===== config.mk =====
export PLATFORM = asap7
export DESIGN_NAME = au_add_csv_acc_flat
export DESIGN_NICKNAME = d
export VERILOG_FILES = /design/src/rtl/au_add_csv_acc_if.sv /design/src/rtl/au_add_csv_acc.sv /design/src/flat_wrapper.sv
export SDC_FILE = /design/constraint.sdc
export NUM_CORES = 1
export LEC_CHECK = 0
export BUFFER_PORTS_ARGS = -buffer_cell BUFx2_ASAP7_75t_R
export CORE_MARGIN = 0.5
export CORE_UTILIZATION = 61
export CORNER = BC
export CTS_BUF_LIST = BUFx4_ASAP7_75t_R
export DETAILED_ROUTE_END_ITERATION = 8
export GPL_ROUTABILITY_DRIVEN = 0
export MAX_ROUTING_LAYER = M5
export PLACE_DENSITY = 0.83
export SLEW_MARGIN = 40
export SYNTH_ARGS = -nofsm -noshare
export SYNTH_HDL_FRONTEND = slang
export SYNTH_SLANG_ARGS = --single-unit

===== constraint.sdc =====
# times in ps, capacitances in fF
create_clock -name clk -period 300 [get_ports clk]
set_input_delay 60 -clock clk [delete_from_list [all_inputs] [get_ports clk]]
set_output_delay 60 -clock clk [all_outputs]
set_load 2 [all_outputs]

===== src/rtl/au_add_csv_acc_if.sv =====
// Stream bus for au_add_csv_acc: operand input handshake plus result output handshake.
// The accumulator takes the slave modport; the producer/consumer side takes master.
interface au_add_csv_acc_if #(
    parameter int WIDTH     = 8,
    parameter int ACC_WIDTH = 16
);
    logic                 in_valid;
    logic                 in_ready;
    logic [WIDTH-1:0]     in_data;
    logic                 in_last;
    logic                 out_valid;
    logic                 out_ready;
    logic [ACC_WIDTH-1:0] out_data;

    modport master (
        output in_valid, in_data, in_last, out_ready,
        input  in_ready, out_valid, out_data
    );

    modport slave (
        input  in_valid, in_data, in_last, out_ready,
        output in_ready, out_valid, out_data
    );
endinterface


===== src/rtl/au_add_csv_acc.sv =====
// Streaming carry-save accumulator with a chunked multi-cycle resolve adder.
// Optional operand counter / overflow flag enabled by macro AU_ADD_CSV_ACC_CNT_EN.
module au_add_csv_acc #(
    parameter int WIDTH     = 8,
    parameter int ACC_WIDTH = 16,
    parameter int CHUNK     = 4,
    parameter int SIGNED    = 0
) (
    input  logic            clk,
    input  logic            rst_n,
    input  logic            clr,
    au_add_csv_acc_if.slave bus
`ifdef AU_ADD_CSV_ACC_CNT_EN
    ,
    output logic [15:0]     out_cnt,
    output logic            out_ovf
`endif
);
    localparam int NCHUNK = (ACC_WIDTH + CHUNK - 1) / CHUNK;
    localparam int IDX_W  = (NCHUNK > 1) ? $clog2(NCHUNK) : 1;
    localparam logic [IDX_W-1:0] LAST_IDX = IDX_W'(NCHUNK - 1);

    typedef enum logic [1:0] {ST_ACC, ST_RESOLVE, ST_OUT} state_t;

    state_t               state_r, state_nxt;
    logic [ACC_WIDTH-1:0] sum_r, carry_r, result_r, x_ext;
    logic [IDX_W-1:0]     idx_r;
    logic                 cpa_c_r, out_valid_r;
    logic                 accept, handshake, last_chunk;
    logic [31:0]          chunk_off;
    logic [CHUNK-1:0]     chunk_s, chunk_c;
    logic [CHUNK:0]       chunk_add;
    logic [ACC_WIDTH-1:0] chunk_mask, chunk_val;

    if (SIGNED != 0) begin : g_sext
        assign x_ext = ACC_WIDTH'($signed(bus.in_data));
    end else begin : g_zext
        assign x_ext = ACC_WIDTH'(bus.in_data);
    end

    // Shifting right zero-fills, so a narrow top chunk needs no special case.
    assign last_chunk = (idx_r == LAST_IDX);
    assign chunk_off  = 32'(idx_r) * CHUNK;
    assign chunk_s    = CHUNK'(sum_r >> chunk_off);
    assign chunk_c    = CHUNK'(carry_r >> chunk_off);
    assign chunk_add  = {1'b0, chunk_s} + {1'b0, chunk_c} + {{CHUNK{1'b0}}, cpa_c_r};
    assign chunk_mask = ACC_WIDTH'({CHUNK{1'b1}}) << chunk_off;
    assign chunk_val  = ACC_WIDTH'(chunk_add[CHUNK-1:0]) << chunk_off;

    assign bus.out_valid = out_valid_r;
    assign bus.out_data  = result_r;

    // Next-state and handshake decode; clr overrides everything and blocks input.
    always_comb begin
        state_nxt    = state_r;
        bus.in_ready = 1'b0;
        accept       = 1'b0;
        handshake    = 1'b0;
        case (state_r)
            ST_ACC: begin
                bus.in_ready = !clr;
                accept       = bus.in_valid && !clr;
                if (accept && bus.in_last) state_nxt = ST_RESOLVE;
            end
            ST_RESOLVE: begin
                if (last_chunk) state_nxt = ST_OUT;
            end
            ST_OUT: begin
                handshake = out_valid_r && bus.out_ready;
                if (handshake) state_nxt = ST_ACC;
            end
            default: state_nxt = ST_ACC;
        endcase
        if (clr) state_nxt = ST_ACC;
    end

    always_ff @(posedge clk or negedge rst_n) begin
        if (!rst_n) state_r <= ST_ACC;
        else        state_r <= state_nxt;
    end

    // out_valid is registered, so it rises one cycle after the resolve completes.
    always_ff @(posedge clk or negedge rst_n) begin
        if (!rst_n) begin
            sum_r       <= '0;
            carry_r     <= '0;
            result_r    <= '0;
            cpa_c_r     <= 1'b0;
            idx_r       <= '0;
            out_valid_r <= 1'b0;
        end else if (clr) begin
            sum_r       <= '0;
            carry_r     <= '0;
            cpa_c_r     <= 1'b0;
            idx_r       <= '0;
            out_valid_r <= 1'b0;
        end else begin
            if (accept) begin
                sum_r   <= sum_r ^ carry_r ^ x_ext;
                carry_r <= ((sum_r & carry_r) | (sum_r & x_ext) | (carry_r & x_ext)) << 1;
            end
            if (state_r == ST_RESOLVE) begin
                result_r <= (result_r & ~chunk_mask) | chunk_val;
                cpa_c_r  <= chunk_add[CHUNK];
                idx_r    <= last_chunk ? '0 : idx_r + IDX_W'(1);
            end
            if (state_r == ST_OUT && !out_valid_r) out_valid_r <= 1'b1;
            if (handshake) begin
                sum_r       <= '0;
                carry_r     <= '0;
                cpa_c_r     <= 1'b0;
                out_valid_r <= 1'b0;
            end
        end
    end

`ifdef AU_ADD_CSV_ACC_CNT_EN
    localparam int HEAD = ACC_WIDTH - WIDTH;

    logic [15:0] cnt_r, cnt_inc;
    logic        ovf_r;

    assign cnt_inc = (cnt_r == 16'hFFFF) ? cnt_r : cnt_r + 16'd1;
    assign out_cnt = cnt_r;
    assign out_ovf = ovf_r;

    // Overflow means more operands than the headroom bits can absorb exactly.
    always_ff @(posedge clk or negedge rst_n) begin
        if (!rst_n) begin
            cnt_r <= '0;
            ovf_r <= 1'b0;
        end else if (clr || handshake) begin
            cnt_r <= '0;
            ovf_r <= 1'b0;
        end else if (accept) begin
            cnt_r <= cnt_inc;
            if ((HEAD < 16) && (32'(cnt_inc) > (32'd1 << HEAD))) ovf_r <= 1'b1;
        end
    end
`endif
endmodule


===== src/flat_wrapper.sv =====
// flat-port wrapper written by rule: the top's interface ports become plain ports
module au_add_csv_acc_flat 
#(
    parameter int WIDTH     = 8,
    parameter int ACC_WIDTH = 16,
    parameter int CHUNK     = 4,
    parameter int SIGNED    = 0
)
  (clk, rst_n, clr, bus_in_valid, bus_in_data, bus_in_last, bus_out_ready, bus_in_ready, bus_out_valid, bus_out_data);
  au_add_csv_acc_if #(.WIDTH(WIDTH), .ACC_WIDTH(ACC_WIDTH)) bus_i ();
  input  logic clk;
  input  logic rst_n;
  input  logic clr;
  input wire logic [$bits(bus_i.in_valid)-1:0] bus_in_valid;
  input wire logic [$bits(bus_i.in_data)-1:0] bus_in_data;
  input wire logic [$bits(bus_i.in_last)-1:0] bus_in_last;
  input wire logic [$bits(bus_i.out_ready)-1:0] bus_out_ready;
  output wire logic [$bits(bus_i.in_ready)-1:0] bus_in_ready;
  output wire logic [$bits(bus_i.out_valid)-1:0] bus_out_valid;
  output wire logic [$bits(bus_i.out_data)-1:0] bus_out_data;
  assign bus_i.in_valid = bus_in_valid;
  assign bus_i.in_data = bus_in_data;
  assign bus_i.in_last = bus_in_last;
  assign bus_i.out_ready = bus_out_ready;
  assign bus_in_ready = bus_i.in_ready;
  assign bus_out_valid = bus_i.out_valid;
  assign bus_out_data = bus_i.out_data;
  au_add_csv_acc #(.WIDTH(WIDTH), .ACC_WIDTH(ACC_WIDTH), .CHUNK(CHUNK), .SIGNED(SIGNED)) u_core (.clk(clk), .rst_n(rst_n), .clr(clr), .bus(bus_i));
endmodule

Word-level counts from Yosys, hierarchy flattened
Index checks and enable logic that the tools add are counted.

Register bits after elaboration: 54. Input port bits: 14. Output and inout port bits: 18. Logic and storage cells: 67.

Add/subtract/negate cells: 3. Eq/ne operators: 6. Shifts and indexed selects: 4. Mux-type cells: 23. Bitwise logic cells: 11. Reduce and logical (&&, ||, !) cells: 13.

Operators by type and width (count): $mux 16 (6); $shr 16x4->4 (2); $and 15x8->15 (2); $or 15x15->15 (2); $and 16x16->16 (1); $not 16->16 (1); $or 16x16->16 (1); $shl 4x4->16 (1); $shl 4x4->16 const A (1); $xor 16x16->16 (1); $xor 16x8->16 (1); $and 15x15->15 (1); $mux 2 (7); $mux 1 (9); $ne 3x2->1 const B (3); $reduce_bool 3->1 (3); $pmux 2 s3 (1); $add 4x4->5 (1); $add 5x1->5 (1); $eq 2x2->1 const B (2); $logic_and 1x1->1 (4); $reduce_and 3->1 (1); $add 2x1->2 const B (1); $eq 2x1->1 const B (1); 5 further kinds (6).

Logic depth before layout (Yosys ltp)
Depth after elaboration: 6. Mapped depth: 12.

Worst setup path after synthesis
Ideal clock, no wire load.

Path type: register to register. From: register u_core.idx_r[1]. To: register u_core.result_r[3], in the netlist u_core.bus.out_data[3]. Setup time: 14.7 ps. Arrival time: 260.6 ps. Slack: 24.6 ps. Cell stages (with the launch flop): 12. Buffers on the path: 3. Clock period less this slack: 275.4 ps. Path through: DFFASRHQNx1 > BUFx6f > BUFx12f > BUFx2 > NAND2x1 > OA211x2 > AO21x1 > FAx1 > AO21x1 > AND4x1 > OA21x2 > OA31x2.

Word-level cells in the longest chain between the ends: 5.

RTL lines: start: declaration (line au_add_csv_acc.sv:27) `logic [IDX_W-1:0] idx_r;`; start signal: assignment (line au_add_csv_acc.sv:105) `idx_r <= last_chunk ? '0 : idx_r + IDX_W'(1);`; $shr 16x4->4, on equally long branches (line au_add_csv_acc.sv:44, au_add_csv_acc.sv:45); $add 4x4->5 (line au_add_csv_acc.sv:46) `assign chunk_add = {1'b0, chunk_s} + {1'b0, chunk_c} + {{CHUNK{1'b0}}, cpa_c_r};`; $add 5x1->5 (line au_add_csv_acc.sv:46); $shl 4x4->16 (line au_add_csv_acc.sv:48) `assign chunk_val = ACC_WIDTH'(chunk_add[CHUNK-1:0]) << chunk_off;`; $or 16x16->16 * (line au_add_csv_acc.sv:103) `result_r <= (result_r & ~chunk_mask) | chunk_val;`; end signal: assignment (line au_add_csv_acc.sv:103); end: declaration (line au_add_csv_acc.sv:26) `logic [ACC_WIDTH-1:0] sum_r, carry_r, result_r, x_ext;`.

Every way passes the cells marked *; elsewhere a longest branch is shown, timed or not. A chain may end at the register's enable or synchronous reset.

Worst setup path in the final report
From: register u_core.idx_r[1]. To: register u_core.result_r[7], in the netlist u_core.bus.out_data[7].

Same word-level chain as after synthesis.

==> flow_summary_export.csv <==
group,metric,value,unit
worst_setup_path,crit_top_cell,"AO21x1",
sta,worst_pin_slew,173,ps
sta,fin_crit_sh,0.877,
synth,yosys_register_bits,53,
worst_setup_path,cp_data_required_time,332,ps
worst_setup_path,crit_start,"u_core.idx_r[1]",
sta,max_freq,3800,MHz
worst_setup_path,cp_max_fo,15,
clock_network,hold_buffers,0,
route,wl_m3,387,um
route,ant_nets,0,
synth,synth_area_leaders,"DFFASRHQNx1 44%, NAND2x1 7.5%, OA211x2 4.9%, INVx1 4.5%, OA21x2 4.5%",
route,wl_per_cell,1.61,um
worst_setup_path,critPathLaunchType,"register",
worst_setup_path,crit_cells,8,
worst_setup_path,end_kind,"register",
finish,utilization,0.719,
global_route,grt-ovfl-total,0,
route,top_layer,"M5",
worst_setup_path,r2r_start,"u_core.idx_r[1]",
pwr,p_int,365,uW
sta,setup_viol,0,
clock_network,cts_root_buf,"BUFx4",
worst_hold_path,min_path_type,"in2reg",
route,wirelength,730,um
worst_setup_path,crit_buf_inv,1,
pwr,power.leakage,0.0247,uW
route,firstDrtPassIters,4,
synth,synth_common_cells,"53 x DFFASRHQNx1, 47 x INVx1, 39 x NAND2x1",
synth,avgSynthCellArea,0.145,sq um
sta,timing_hold_violations_final,0,
outcome,status,"finished clean",
synth,ys_async_sr_fraction,1.00,
synth,synthFlopType,"DFFASRHQNx1",
synth,synth_area,45.4,sq um
flow_run,maxCapViolCount,0,
pwr,power,571,uW
route,drc,0,
pwr,power_switching,206,uW
floorplan,core_area,71.4,sq um
placement,hpwl,555,um
sta,slew_viol_final,0,
synth,yosysTopAreaCellShare,0.443,
worst_setup_path,critPathMaxStageDelay,69,ps
worst_setup_path,path_class,"reg2reg",
worst_setup_path,crit_path_end,"u_core.bus.out_data[7]",
floorplan,die_y,9.63,um
clock_network,clk_path_buf_depth,2,
worst_setup_path,critPathSlowestCell,"DFFASRHQNx1",
route,via_per_inst,6.46,
route,drt-initial-drc-count,63,
clock_network,cts_setup_buffers,0,
clock_network,clock-sinks,53,
synth,synth_cell_type_count,35,
finish,syn_to_final_growth,13.1,%
sta,rsz0062_at_grt,"no",
synth,synthCells,314,
pwr,peakVddDrop,3230,uV
worst_setup_path,worstPathArrival,295,ps
pwr,pwr-share-clk,0.237,
clock_network,clkLatencyLatePin,45,ps
clock_network,clkTransAtPathRegs,22,ps
route,dr_wl_m4,61,um
worst_setup_path,path_cells,"BUFx3 -> NOR2x1 -> AO21x1 -> FAx1 -> AO21x1 -> AND4x1 -> OA21x2 -> OA31x2",
finish,fin_area,51.3,sq um
route,vias,2931,
worst_setup_path,reg2reg_to,"u_core.bus.out_data[7]",
sta,relSlewSlack,0.460,
finish,fillers,386,
placement,portBuffers,31,
floorplan,start_util,0.636,
synth,yosys_warnings,1,
sta,tns,0,ps
placement,placed_area,50.6,sq um
finish,drive_gt1_frac,0.314,
sta,fin_crit,263,ps
worst_setup_path,ff2ff_path_depth,8,
floorplan,io_pins,32,
pwr,comb_power_share,0.341,
sta,fin_skew,3.77,ps
finish,final_nets,414,
synth,synth_largest_area_cell,"DFFASRHQNx1",
placement,place_inst,446,
clock_network,cts_tree,"done",
synth,ys_seq_area_frac,0.443,
finish,antenna_cells,0,
pwr,switching_share,0.360,
finish,fin_cells,454,
floorplan,rows,31,
worst_setup_path,reg2reg_slack,37,ps
pwr,seq_power_share,0.422,
pwr,power_density,11100,nW/um^2
global_route,grt_usage,0.140,
clock_network,cts_buffers,5,
clock_network,cts_resized,0,
global_route,grt_pass1_wl,1240,um
global_route,grt_max_degree,54,
floorplan,fp.dieW,9.63,um
clock_network,htreeDepth,2,
worst_setup_path,critPathTopFamily,"compound AO/OA/AOI/OAI gates",
global_route,grt_pass1_vias,2742,
synth,yosysMostFrequentCell,"DFFASRHQNx1",
route,wl_m2,267,um
floorplan,die-area,92.6,sq um
## per-layer routing
| metal | vias up | track usage |
|---|---|---|
| M1 | 1102 | - |
| M2 | 1632 | 0.251 |
| M6 | 0 | - |
| M4 | 21 | 0.0245 |
| M3 | 176 | 0.229 |
| M7 | - | - |
| M5 | 0 | 0.0217 |
## worst min path at each step
stage | start | end | cells past startpoint
2_1_floorplan | rst_n | u_core.bus.out_data[0] | 0
3_3_place_gp | u_core.bus.out_data[4] | u_core.bus.out_data[4] | 2
3_5_place_dp | u_core.cpa_c_r | u_core.cpa_c_r | 2
4_1_cts | clr | u_core.state_r[1] | 2
5_1_grt | clr | u_core.state_r[1] | 2
6_report | clr | u_core.state_r[1] | 2
## cell type report
type | count | area [sq um] | share of cell area
Inverter | 49 | 2.20 | 0.0429
Timing Repair Buffer | 37 | 2.78 | 0.0543
Tap cell | 62 | 1.81 | 0.0352
Clock inverter | 2 | 0.131 | 0.00256
Sequential cell | 53 | 20.1 | 0.391
Multi-Input combinational cell | 192 | 21.4 | 0.416
Tie cell | 53 | 2.32 | 0.0452
Clock buffer | 6 | 0.612 | 0.0119
## sequential cells by signal, indices dropped and copies added (netlist names)
| register | flops |
|---|---|
| u_core.bus.out_data | 16 |
| u_core.sum_r | 16 |
| u_core.carry_r | 15 |
| u_core.idx_r | 2 |
| u_core.state_r | 2 |
| u_core.bus.out_valid | 1 |
| u_core.cpa_c_r | 1 |
## kinds of logic (layout without fill, tap and decap cells)
group,after synthesis,in the layout,synth area share
compound gates,77,77,0.214
xor+xnor,4,4,0.0145
fa+ha+maj,11,11,0.0463
buf+inv,68,94,0.0854
flops,53,53,0.443
other cells,1,53,0.000964
simple gates,100,100,0.196
## placed cells by master (no fill, tap or decap), types with 4 or more instances in the layout
cell / n
DFFASRHQNx1: 53
TIEHIx1: 53
INVx1: 47
NAND2x1: 39
BUFx2: 31
OA21x2: 20
OA211x2: 19
AND2x2: 14
NOR2x1: 13
AO21x1: 13
OR3x1: 13
AND3x1: 12
FAx1: 9
AO211x2: 8
OAI21x1: 7
BUFx4: 6
BUFx3: 6
OA31x2: 4
## power groups by stage
stage                     clock (uW)  sequential, uW  combinational (uW)
after detailed placement           0             247                 195
after global routing             143             243                 205
after floorplan                    0             243                 158
final                            135             241                 195
after global placement             0             247                 192
after CTS                        136             241                 195
## stage by stage
| stage | worst slack, ps | hold WS (ps) |
|---|---|---|
| floorplan | 24.6 | 43.1 |
| global placement | 44.1 | 48.2 |
| detailed placement | 39.0 | 47.7 |
| CTS | 35.6 | 28.0 |
| global route | 29.5 | 27.4 |
| finish | 37.0 | 28.5 |
(Power assumes the default switching activity.)
